--- src/rtl/modport_apb_pkg.sv ---
// Shared address map, ID constant and decoded-target type for the APB register block.
package modport_apb_pkg;

  localparam logic [31:0] SCRATCH_BASE = 32'h0000_0000;
  localparam logic [31:0] ID_ADDR      = 32'h0000_0100;
  localparam logic [31:0] WAIT_ADDR    = 32'h0000_0104;
  localparam logic [31:0] WRCNT_ADDR   = 32'h0000_0108;
  localparam logic [31:0] ID_VALUE     = 32'h4150_4231;

  typedef enum logic [2:0] {
    T_SCRATCH,
    T_ID,
    T_WAIT,
    T_WRCNT,
    T_NONE
  } target_e;

endpackage

--- src/rtl/modport_apb_decode.sv ---
// Combinational address decode: target register, scratch index and error flag.
module modport_apb_decode
  import modport_apb_pkg::*;
#(
  parameter int unsigned ADDR_WIDTH = 32,
  parameter int unsigned NUM_REGS   = 16,
  parameter int unsigned IDX_W      = 4
) (
  input  logic [ADDR_WIDTH-1:0] paddr,
  input  logic                  pwrite,
  output target_e               target,
  output logic [IDX_W-1:0]      index,
  output logic                  err
);

  logic [ADDR_WIDTH-1:0] offset;
  logic [ADDR_WIDTH-1:0] word;

  // An address below the scratch base wraps to a huge word and so misses the scratch window.
  assign offset = paddr - ADDR_WIDTH'(SCRATCH_BASE);
  assign word   = offset >> 2;
  assign index  = word[IDX_W-1:0];

  always_comb begin
    target = T_NONE;
    if (word < ADDR_WIDTH'(NUM_REGS)) begin
      target = T_SCRATCH;
    end else if (paddr == ADDR_WIDTH'(ID_ADDR)) begin
      target = T_ID;
    end else if (paddr == ADDR_WIDTH'(WAIT_ADDR)) begin
      target = T_WAIT;
    end else if (paddr == ADDR_WIDTH'(WRCNT_ADDR)) begin
      target = T_WRCNT;
    end
  end

  always_comb begin
    err = (paddr[1:0] != 2'b00) || (target == T_NONE) ||
          (pwrite && ((target == T_ID) || (target == T_WRCNT)));
  end

endmodule

--- src/rtl/modport_apb_slave.sv ---
// APB3 completer: scratch registers, ID, programmable wait states and a write counter.
module modport_apb_slave
  import modport_apb_pkg::*;
#(
  parameter int unsigned ADDR_WIDTH = 32,
  parameter int unsigned DATA_WIDTH = 32,
  parameter int unsigned NUM_REGS   = 16
) (
  input  logic                  pclk,
  input  logic                  preset,
  input  logic [ADDR_WIDTH-1:0] paddr,
  input  logic                  psel,
  input  logic                  penable,
  input  logic                  pwrite,
  input  logic [DATA_WIDTH-1:0] pwdata,
  output logic                  pready,
  output logic [DATA_WIDTH-1:0] prdata,
  output logic                  pslverr
);

  localparam int unsigned IDX_W = (NUM_REGS > 1) ? $clog2(NUM_REGS) : 1;

  target_e          target;
  logic [IDX_W-1:0] index;
  logic             err;

  modport_apb_decode #(
    .ADDR_WIDTH(ADDR_WIDTH),
    .NUM_REGS  (NUM_REGS),
    .IDX_W     (IDX_W)
  ) u_decode (
    .paddr (paddr),
    .pwrite(pwrite),
    .target(target),
    .index (index),
    .err   (err)
  );

  logic                  setup, access, commit;
  logic [3:0]            cnt_q, cnt_d;
  logic [3:0]            wait_q, wait_d;
  logic [3:0]            wait_reg_q, wait_reg_d;
  logic [DATA_WIDTH-1:0] wrcnt_q, wrcnt_d;
  logic [DATA_WIDTH-1:0] scratch_q [NUM_REGS];
  logic [DATA_WIDTH-1:0] scratch_d [NUM_REGS];

  assign setup   = psel && !penable;
  assign access  = psel && penable;
  assign pready  = access && (cnt_q == wait_q);
  assign pslverr = pready && err;
  assign commit  = pready && pwrite && !err;

  always_comb begin
    cnt_d = cnt_q + 4'd1;
    if (!access || pready) begin
      cnt_d = 4'd0;
    end
    // Wait count is frozen per transfer so a WAIT write only affects later transfers.
    wait_d = setup ? wait_reg_q : wait_q;
  end

  always_comb begin
    scratch_d  = scratch_q;
    wait_reg_d = wait_reg_q;
    wrcnt_d    = wrcnt_q;
    if (commit) begin
      case (target)
        T_SCRATCH: scratch_d[index] = pwdata;
        T_WAIT:    wait_reg_d = pwdata[3:0];
        default:   ;
      endcase
      wrcnt_d = wrcnt_q + DATA_WIDTH'(1);
    end
  end

  always_comb begin
    prdata = '0;
    if (pready && !pwrite && !err) begin
      case (target)
        T_SCRATCH: prdata = scratch_q[index];
        T_ID:      prdata = DATA_WIDTH'(ID_VALUE);
        T_WAIT:    prdata = {{(DATA_WIDTH-4){1'b0}}, wait_reg_q};
        T_WRCNT:   prdata = wrcnt_q;
        default:   prdata = '0;
      endcase
    end
  end

  always_ff @(posedge pclk) begin
    if (preset) begin
      cnt_q      <= 4'd0;
      wait_q     <= 4'd0;
      wait_reg_q <= 4'd0;
      wrcnt_q    <= '0;
      scratch_q  <= '{default: '0};
    end else begin
      cnt_q      <= cnt_d;
      wait_q     <= wait_d;
      wait_reg_q <= wait_reg_d;
      wrcnt_q    <= wrcnt_d;
      scratch_q  <= scratch_d;
    end
  end

endmodule

--- config.mk ---
export PLATFORM = ihp-sg13g2
export DESIGN_NAME = modport_apb_slave
export DESIGN_NICKNAME = d
export VERILOG_FILES = /design/src/rtl/modport_apb_pkg.sv /design/src/rtl/modport_apb_decode.sv /design/src/rtl/modport_apb_slave.sv
export SDC_FILE = /design/constraint.sdc
export NUM_CORES = 1
export LEC_CHECK = 0
export BUFFER_PORTS_ARGS = -buffer_cell sg13g2_buf_4
export CORE_ASPECT_RATIO = 1.75
export CORE_MARGIN = 17
export CORE_UTILIZATION = 55
export CTS_CLUSTER_SIZE = 7
export DETAILED_ROUTE_END_ITERATION = 10
export PLACE_DENSITY_LB_ADDON = 0.15
export SLEW_MARGIN = 20
export SYNTH_ARGS = -nofsm -noshare
export SYNTH_HDL_FRONTEND = slang
export SYNTH_SLANG_ARGS = --single-unit
--- constraint.sdc ---
create_clock -name pclk -period 1.6 [get_ports pclk]
set_input_delay 0.08 -clock pclk [delete_from_list [all_inputs] [get_ports pclk]]
set_output_delay 0.08 -clock pclk [all_outputs]
set_load 0.005 [all_outputs]
==> impl_metrics.py, run 1 <==
metrics = {
    "flow_run": {
        "maxCapViolCount": 0,
    },
    "setup_path": {
        "cp-start-kind": "flop",
        "crit_slowest_cell": "dfrbpq_2",
        "path_cells": "xnor2_1, and3_1, and4_2, buf_1, buf_8, buf_4, nand3_1, o21ai_1, buf_4",
        "arrival_ns": 1.65,
        "critPathMostFrequentCell": "buf_4",
        "r2r_cells": 12,
        "slowest_delay_ns": 0.20,
        "critPathCaptureType": "primary output",
        "cp.required_ns": 1.52,
        "cp_max_fo": 8,
        "worstSetupPathType": "reg -> out",
    },
    "detailed_routing": {
        "drc": 0,
        "viasPerCell": 6.11,
        "wl_per_cell_um": 33.6,
        "wl_metal4_um": 5210,
        "firstDrtPassIters": 4,
        "drtIter0Drc": 1184,
        "vias": 21400,
        "wl_metal2_um": 67500,
        "wl_um": 118000,
        "wl_metal3_um": 44900,
        "antenna_left": 0,
    },
    "cells_and_area": {
        "stdcell_count": 3498,
        "final_util": 0.702,
        "layout.nets": 3568,
        "fillers": 4128,
        "multi_input_area_mm2": 0.0238,
        "syn_to_final_growth_pct": 26.4,
        "regArea_mm2": 0.0273,
        "num_antenna_cells": 0,
        "layout-drive-gt1-share": 0.135,
    },
    "floorplan": {
        "die_area_mm2": 0.124,
        "taps": 0,
        "start_util": 0.555,
        "io_pins": 103,
        "die_x_um": 273,
        "die_h_um": 453,
        "core_area_mm2": 0.0994,
        "fp-row-count": 110,
    },
    "sta": {
        "max_slew_margin": 0.785,
        "slew_violations": 0,
        "rsz0062_at_grt": "yes",
        "post-route-min-period_ns": 1.73,
        "finClkSkew_ns": 0.00586,
        "drv_fanout": 1,
        "max_freq_mhz": 578,
        "fin_crit_sh": 1.08,
        "tightest_slew_ns": 0.538,
        "finalHoldViolations": 0,
        "fin_ws_ns": -0.130,
        "setup_viol": 447,
        "whs_ns": 0.0544,
    },
    "synthesis": {
        "syn_inst": 2515,
        "ys_types": 38,
        "synth_seq_cells": 556,
        "syn_avg_cell_area_um2": 21.9,
        "mappedNetlistArea_mm2": 0.0552,
        "yosys_warnings": 1,
        "yosysSeqAreaShare": 0.494,
        "ys.flop_type": "dfrbpq_1",
    },
    "global_routing": {
        "grt_max_degree": 17,
        "antenna_found_initial": 0,
        "overflow": 0,
        "first_global_vias": 22000,
        "grt_usage": 0.121,
        "grt_pass1_wl_um": 171000,
    },
    "pwr": {
        "finalPower_mw": 33.5,
        "peakVddDrop_uv": 17000,
        "leakage_nw": 2440,
        "p_sw_mw": 5.22,
        "power.share.switching": 0.156,
        "p_int_mw": 28.3,
        "power_frac_seq": 0.562,
        "p_clk_frac": 0.396,
        "power_frac_comb": 0.042,
        "powerDensity_mw_per_mm2": 480,
    },
    "status": {
        "status": "finished with violations",
        "violations": "fanout limit, setup timing",
    },
    "place": {
        "gp_congestion": 0.511,
        "dpl.cell_count": 3326,
        "post-place-ws_ns": -0.103,
        "dpl.hpwl_um": 87300,
        "port_buffers": 102,
    },
    "clocking": {
        "clock_latency_ns": 0.33,
        "htreeDepth": 4,
        "cts_tree": "built",
        "cts_buffers": 97,
        "cts.sinks": 556,
        "clk_pin_slew_worst_paths_ns": 0.02,
        "clock_path_buffers": 3,
        "clockRootBuffer": "buf_16",
    },
    "min_path": {
        "whs_path_depth": 3,
        "holdCritPathClass": "in -> reg",
    },
}
flip-flops by register name, indices dropped and copies added (netlist names):
signal / flops
scratch_q: 512
wrcnt_q: 32
cnt_q: 4
wait_q: 4
wait_reg_q: 4
layout make-up:
type / instances / area share
Clock buffer: 97 / 0.0631
Clock inverter: 1 / 0.000156
Inverter: 29 / 0.00226
Multi-Input combinational cell: 1625 / 0.341
Sequential cell: 556 / 0.391
Tie cell: 556 / 0.0579
Timing Repair Buffer: 634 / 0.145
cell usage after synthesis, types with 31 or more instances:
master / number / area share
a22oi_1: 67 / 0.013
buf_1: 140 / 0.018
buf_2: 31 / 0.0051
buf_4: 71 / 0.019
dfrbpq_1: 556 / 0.49
mux2_1: 537 / 0.18
mux4_1: 128 / 0.088
nand2_1: 47 / 0.0062
nand3_1: 54 / 0.0089
nor2_1: 46 / 0.0061
nor2b_1: 567 / 0.093
o21ai_1: 37 / 0.0061
worst paths after layout:
| check | start | end | slack, ns |
|---|---|---|---|
| worst max-delay path | cnt_q[3] | prdata[6] | -0.13 |
| worst min-delay path | pwdata[22] | scratch_q[118] | 0.05 |
| worst max register to register | cnt_q[3] | scratch_q[413] | -0.08 |
| worst min register to register | wrcnt_q[16] | wrcnt_q[16] | 0.34 |
layer usage:
layer,share of wire,GRT usage,vias to the layer above
Metal2,0.57,0.327,10100
Metal3,0.38,0.167,509
Metal1,-,-,10700
Metal4,0.044,0.00629,0
Metal5,0,0,-
critical path, delay by kind of cell, from the launching register on:
family | cells | cell delay, ns
XOR/XNOR | 1 | 0.10
AND/OR/NAND/NOR | 3 | 0.47
AO/OA/AOI/OAI | 1 | 0.10
buffers and inverters | 4 | 0.43
flip-flops | 1 | 0.20
stage by stage:
stage / area [µm²] / setup TNS (ns)
2_1_floorplan: 59200 / 0
3_3_place_gp: 61900 / -10.11
3_5_place_dp: 61900 / -13.10
4_1_cts: 67100 / -3.59
5_1_grt: 69700 / -80.26
6_report: 69700 / -14.24
power by group through the flow:
stage / Clock [mW] / Sequential [mW] / Combinational, mW
detailed placement: 0 / 19.0 / 1.33
CTS: 13.3 / 18.8 / 1.35
global placement: 0 / 19.0 / 1.32
global route: 13.8 / 18.8 / 1.50
finish: 13.3 / 18.8 / 1.40
floorplan: 0 / 19.0 / 0.914
kinds of logic (layout without fill, tap and decap cells):
| logic type | count (synthesis) | in the layout | synth area share |
|---|---|---|---|
| buffers and inverters | 333 | 761 | 0.0775 |
| AO/OA/AOI/OAI | 130 | 130 | 0.0242 |
| flip-flops | 556 | 556 | 0.494 |
| AND/OR/NAND/NOR | 821 | 821 | 0.137 |
| XOR/XNOR | 7 | 7 | 0.00184 |
| other | 1 | 556 | 0.000132 |
| multiplexers | 667 | 667 | 0.266 |
repair_timing:
action | 4_1_cts | 5_1_grt
pin swaps | 13 | 19
endpoints found under the setup margin | 355 | 544
hold buffers | 9 | 1
resized for setup | 62 | 170
setup buffers | 22 | 45
endpoints found under the hold margin | 15 | 1
cell usage in the layout (no fill, tap or decap), types with 13 or more instances in the layout:
| cell type | Yosys | layout |
|---|---|---|
| nand4_1 | 23 | 23 |
| dfrbpq_1 | 556 | 549 |
| nand3_1 | 54 | 54 |
| nor3_1 | 15 | 13 |
| nor2b_1 | 567 | 567 |
| mux4_1 | 128 | 128 |
| a21oi_1 | 16 | 16 |
| inv_1 | 29 | 29 |
| and2_1 | 18 | 17 |
| nor4_2 | 7 | 17 |
| tiehi | 1 | 556 |
| nor2_1 | 46 | 46 |
| buf_2 | 31 | 50 |
| mux2_1 | 537 | 537 |
| buf_4 | 71 | 141 |
| o21ai_1 | 37 | 37 |
| buf_1 | 140 | 284 |
| a22oi_1 | 67 | 67 |
| nand2_1 | 47 | 46 |
| buf_16 | 22 | 183 |
| buf_8 | 23 | 63 |
No activity file was read; power rests on OpenSTA's default activity.
==> run 2: changes to the inputs <==
Settings changed: BUFFER_PORTS_ARGS -buffer_cell sg13g2_buf_4 to -buffer_cell sg13g2_buf_2.
==> run 2 against run 1 <==
Compared with the run above: the flow still finishes with violations (fanout limit, setup timing); via count increased by 1.2%; final area decreased by 0.55%; combinational power decreased by 3%; worst setup slack got worse by 0.017 ns; wire length rose by 1.2%; total power fell by 0.37%; critical endpoint is now prdata[26].
==> impl_metrics.py, run 2 (synthesis gave the netlist of run 1 again) <==
metrics = {
    "sta": {
        "post-route-min-period_ns": 1.75,
        "whs_ns": 0.0530,
        "rsz0062_at_grt": "yes",
        "finClkSkew_ns": 0.00773,
        "tns_ns": -21.75,
        "setup_viol": 399,
        "fin_crit_sh": 1.09,
        "drv_fanout": 1,
        "tightest_slew_ns": 0.441,
        "max_slew_margin": 0.824,
        "finalHoldViolations": 0,
        "slew_violations": 0,
        "max_freq_mhz": 573,
        "fin_ws_ns": -0.146,
    },
    "floorplan": {
        "fp-row-count": 110,
        "io_pins": 103,
        "core_area_mm2": 0.0994,
        "die_h_um": 453,
        "die_x_um": 273,
        "taps": 0,
        "start_util": 0.555,
        "die_area_mm2": 0.124,
    },
    "global_routing": {
        "antenna_found_initial": 0,
        "first_global_vias": 22100,
        "grt_max_degree": 17,
        "grt_pass1_wl_um": 173000,
        "grt_usage": 0.123,
        "overflow": 0,
    },
    "detailed_routing": {
        "wl_um": 119000,
        "antenna_left": 0,
        "drc": 0,
        "drtIter0Drc": 1245,
        "firstDrtPassIters": 4,
        "vias": 21600,
        "wl_per_cell_um": 34.1,
        "viasPerCell": 6.19,
    },
    "setup_path": {
        "reg2reg_to": "scratch_q[269]",
        "arrival_ns": 1.67,
        "cp_max_fo": 8,
        "worstSetupPathType": "reg -> out",
        "cp-start-kind": "flop",
        "critPathCaptureType": "primary output",
        "cp.required_ns": 1.52,
        "r2r_cells": 11,
        "rr_startpoint": "wait_q[0]",
        "regToRegSetupSlack_ns": -0.10,
    },
    "min_path": {
        "hold_start": "pwdata[22]",
        "min_to": "scratch_q[54]",
        "holdCritPathClass": "in -> reg",
        "whs_path_depth": 3,
    },
    "clocking": {
        "clock_latency_ns": 0.33,
        "clock_path_buffers": 3,
        "cts_tree": "built",
        "cts_buffers": 97,
        "clk_pin_slew_worst_paths_ns": 0.02,
        "clockRootBuffer": "buf_16",
        "htreeDepth": 4,
        "cts.sinks": 556,
    },
    "cells_and_area": {
        "layout.nets": 3560,
        "reg_top3": "scratch_q x512, wrcnt_q x32",
        "largest_register": "scratch_q",
        "largest_register_ffs": 512,
        "syn_to_final_growth_pct": 25.7,
        "layout-drive-gt1-share": 0.144,
        "final_common_cell": "nor2b_1",
        "final_cell_area_mm2": 0.0694,
        "num_antenna_cells": 0,
        "mostFrequentLayoutCells": "nor2b_1 (567), tiehi (556), dfrbpq_1 (547)",
    },
    "pwr": {
        "power_frac_seq": 0.565,
        "p_clk_frac": 0.395,
        "leakage_nw": 2440,
        "finalPower_mw": 33.4,
        "power.share.switching": 0.154,
        "p_sw_mw": 5.15,
        "peakVddDrop_uv": 12400,
        "p_int_mw": 28.2,
        "power_frac_comb": 0.041,
        "powerDensity_mw_per_mm2": 481,
    },
    "place": {
        "post-place-ws_ns": -0.150,
        "place_area_mm2": 0.0615,
        "port_buffers": 102,
        "gp_congestion": 0.484,
        "dpl.hpwl_um": 89100,
    },
    "flow_run": {
        "maxCapViolCount": 0,
    },
    "status": {
        "violations": "fanout limit, setup timing",
        "status": "finished with violations",
    },
}
## run 2: cell type report
cell class	instances	area, µm²
inverters	29	158
clock inverters	1	10.9
multi-input cells	1625	23800
repair buffers	626	9660
tie cells	556	4040
flip-flops and latches	556	27300
fillers	4221	30000
clock buffers	97	4400
## run 2: worst max-delay path: stages, from the launching register on
cell,delay [ns]
dfrbpq_2,0.19
xnor2_1,0.10
and3_1,0.16
and4_2,0.21
nand4_1,0.15
buf_2,0.13
buf_8,0.09
buf_8,0.08
o21ai_1,0.12
buf_2,0.11
## run 2: per-layer routing
layer	up-vias	GRT usage	wire length, µm
Metal5	-	0	81
Metal4	4	0.00585	4970
Metal3	532	0.171	45700
Metal2	10300	0.329	68200
Metal1	10700	-	-
## run 2: power by group through the flow
stage          clock network [mW]  logic, mW  registers, mW
3_5_place_dp                    0       1.30           19.0
2_1_floorplan                   0      0.914           19.0
6_report                     13.2       1.36           18.8
5_1_grt                      13.7       1.45           18.8
3_3_place_gp                    0       1.29           19.0
4_1_cts                      13.2       1.31           18.8
## run 2: how the worst max path moves through the flow
stage                     cells after the start  slack [ns]             end      from
after CTS                                     8       -0.21      prdata[10]  cnt_q[3]
after global placement                        8       -0.12  scratch_q[234]  paddr[2]
after detailed placement                      8       -0.15  scratch_q[234]  paddr[2]
after global routing                          8       -0.28      prdata[16]  cnt_q[1]
final                                         9       -0.15      prdata[26]  cnt_q[1]
after floorplan                              10        0.22  scratch_q[385]  cnt_q[0]
## run 2: metrics by stage
| stage | cells | util |
|---|---|---|
| floorplan | 3070 | - |
| global placement | 3338 | 0.619 |
| detailed placement | 3339 | 0.619 |
| CTS | 3465 | 0.677 |
| global route | 3490 | 0.698 |
| finish | 3490 | 0.698 |
## run 2: repair_timing
item	4_1_cts	5_1_grt
hold endpoints to repair	7	0
pin swaps	22	35
gates resized for setup	102	154
setup buffers	23	29
hold buffers	5	0
endpoints found under the setup margin	364	566
==> run 3: changes to the inputs <==
Settings changed: MAX_ROUTING_LAYER set to Metal4.
==> run 3 against run 2 <==
Compared with the run above: the run still ends with fanout limit, setup timing unresolved; combinational power is essentially flat; via count shrank 0.25%; worst setup slack lost 0.021 ns; non-clock buffer count shrank 2; clock power is essentially flat.
==> impl_metrics.py, run 3 (synthesis gave the netlist of run 1 again) <==
metrics = {
    "status": {
        "status": "finished with violations",
        "violations": "fanout limit, setup timing",
    },
    "cells_and_area": {
        "mostFrequentLayoutCells": "nor2b_1 (567), tiehi (556), dfrbpq_1 (548)",
        "final_common_cell": "nor2b_1",
        "layout-drive-gt1-share": 0.144,
        "layout.nets": 3558,
        "syn_to_final_growth_pct": 25.8,
        "final_util": 0.698,
        "largest_register": "scratch_q",
        "reg_top3": "scratch_q x512, wrcnt_q x32",
        "stdcell_count": 3488,
        "num_antenna_cells": 0,
        "largest_register_ffs": 512,
    },
    "global_routing": {
        "first_global_vias": 22300,
        "grt_max_degree": 17,
        "overflow": 0,
        "antenna_found_initial": 0,
        "grt_pass1_wl_um": 174000,
        "grt_usage": 0.169,
    },
    "setup_path": {
        "crit_end": "prdata[10]",
        "crit_path_start": "cnt_q[1]",
        "critPathCaptureType": "primary output",
        "reg2reg_to": "scratch_q[269]",
        "cp_max_fo": 4,
        "regToRegSetupSlack_ns": -0.08,
        "cp-start-kind": "flop",
        "r2r_cells": 11,
        "worstSetupPathType": "reg -> out",
        "arrival_ns": 1.69,
        "rr_startpoint": "wait_q[0]",
        "cp.required_ns": 1.52,
    },
    "detailed_routing": {
        "wl_per_cell_um": 34.1,
        "drc": 0,
        "antenna_left": 0,
        "vias": 21600,
        "wl_um": 119000,
        "drtIter0Drc": 1254,
        "viasPerCell": 6.18,
        "firstDrtPassIters": 5,
    },
    "pwr": {
        "peakVddDrop_uv": 12300,
        "powerDensity_mw_per_mm2": 481,
        "leakage_nw": 2440,
    },
    "flow_run": {
        "maxCapViolCount": 0,
    },
    "sta": {
        "max_slew_margin": 0.831,
        "rsz0062_at_grt": "yes",
        "setup_viol": 334,
        "tightest_slew_ns": 0.423,
        "fin_ws_ns": -0.167,
        "fin_crit_sh": 1.10,
        "drv_fanout": 1,
        "slew_violations": 0,
        "whs_ns": 0.0559,
        "finClkSkew_ns": 0.00656,
        "max_freq_mhz": 566,
        "post-route-min-period_ns": 1.77,
        "finalHoldViolations": 0,
        "tns_ns": -11.42,
    },
    "min_path": {
        "holdCritPathClass": "in -> reg",
    },
    "place": {
        "dpl.hpwl_um": 89100,
        "dpl.cell_count": 3339,
        "port_buffers": 102,
        "post-place-ws_ns": -0.150,
        "gp_congestion": 0.599,
    },
    "clocking": {
        "clockRootBuffer": "buf_16",
        "cts_tree": "built",
        "clock_latency_ns": 0.33,
        "cts_buffers": 97,
        "cts.sinks": 556,
        "clock_path_buffers": 3,
        "htreeDepth": 4,
        "clk_pin_slew_worst_paths_ns": 0.02,
    },
    "floorplan": {
        "io_pins": 103,
        "start_util": 0.555,
        "taps": 0,
        "die_x_um": 273,
        "die_area_mm2": 0.124,
        "fp-row-count": 110,
        "core_area_mm2": 0.0994,
        "die_h_um": 453,
    },
}
## run 3: changes by cell type in the layout (fill, tap and decap cells not counted), sizes merged
| cell | delta |
|---|---|
| buf | -2 |
## run 3: metrics by stage
stage / power (mW) / instance area, µm²
2_1_floorplan: 19.9 / 59200
3_3_place_gp: 20.3 / 61500
3_5_place_dp: 20.3 / 61500
4_1_cts: 33.4 / 67300
5_1_grt: 34.0 / 69400
6_report: 33.4 / 69400
## run 3: power breakdown
group / switching [mW] / internal, mW
clock network: 4.38 / 8.80
logic: 0.770 / 0.584
registers: 0.000496 / 18.8
## run 3: per-layer routing
| metal | wire length (µm) | track usage | share of wire | vias to the layer above |
|---|---|---|---|---|
| Metal4 | 5570 | 0.00629 | 0.047 | 0 |
| Metal3 | 45600 | 0.171 | 0.38 | 616 |
| Metal5 | 0 | - | 0 | - |
| Metal1 | - | - | - | 10700 |
| Metal2 | 67900 | 0.328 | 0.57 | 10200 |
## run 3: worst min path at each step
stage | end | from | cells after the start | slack (ns)
4_1_cts | scratch_q[294] | pwdata[6] | 3 | 0.005
3_5_place_dp | wrcnt_q[16] | wrcnt_q[16] | 2 | 0.32
6_report | scratch_q[54] | pwdata[22] | 3 | 0.06
3_3_place_gp | wrcnt_q[16] | wrcnt_q[16] | 2 | 0.31
2_1_floorplan | cnt_q[0] | penable | 3 | 0.26
5_1_grt | scratch_q[294] | pwdata[6] | 3 | 0.007
## run 3: what timing repair did
item | 4_1_cts | 5_1_grt
resized for setup | 102 | 160
hold endpoints to repair | 7 | 0
endpoints found under the setup margin | 364 | 566
setup buffers | 23 | 26
hold buffers | 5 | 0
pin swaps | 22 | 36
## run 3: cell type report
type / instances / area (µm²)
fill: 4225 / 30000
clock buffer: 97 / 4400
timing repair buffer: 624 / 9710
tie: 556 / 4040
inverter: 29 / 158
clock inverter: 1 / 10.9
sequential: 556 / 27300
multi-input combinational: 1625 / 23800
## run 3: critical path: stages (launching register included)
cell	delay (ns)
dfrbpq_2	0.19
xnor2_1	0.09
and3_1	0.16
and4_2	0.21
nand4_1	0.15
buf_2	0.15
buf_8	0.09
o21ai_1	0.18
buf_2	0.14
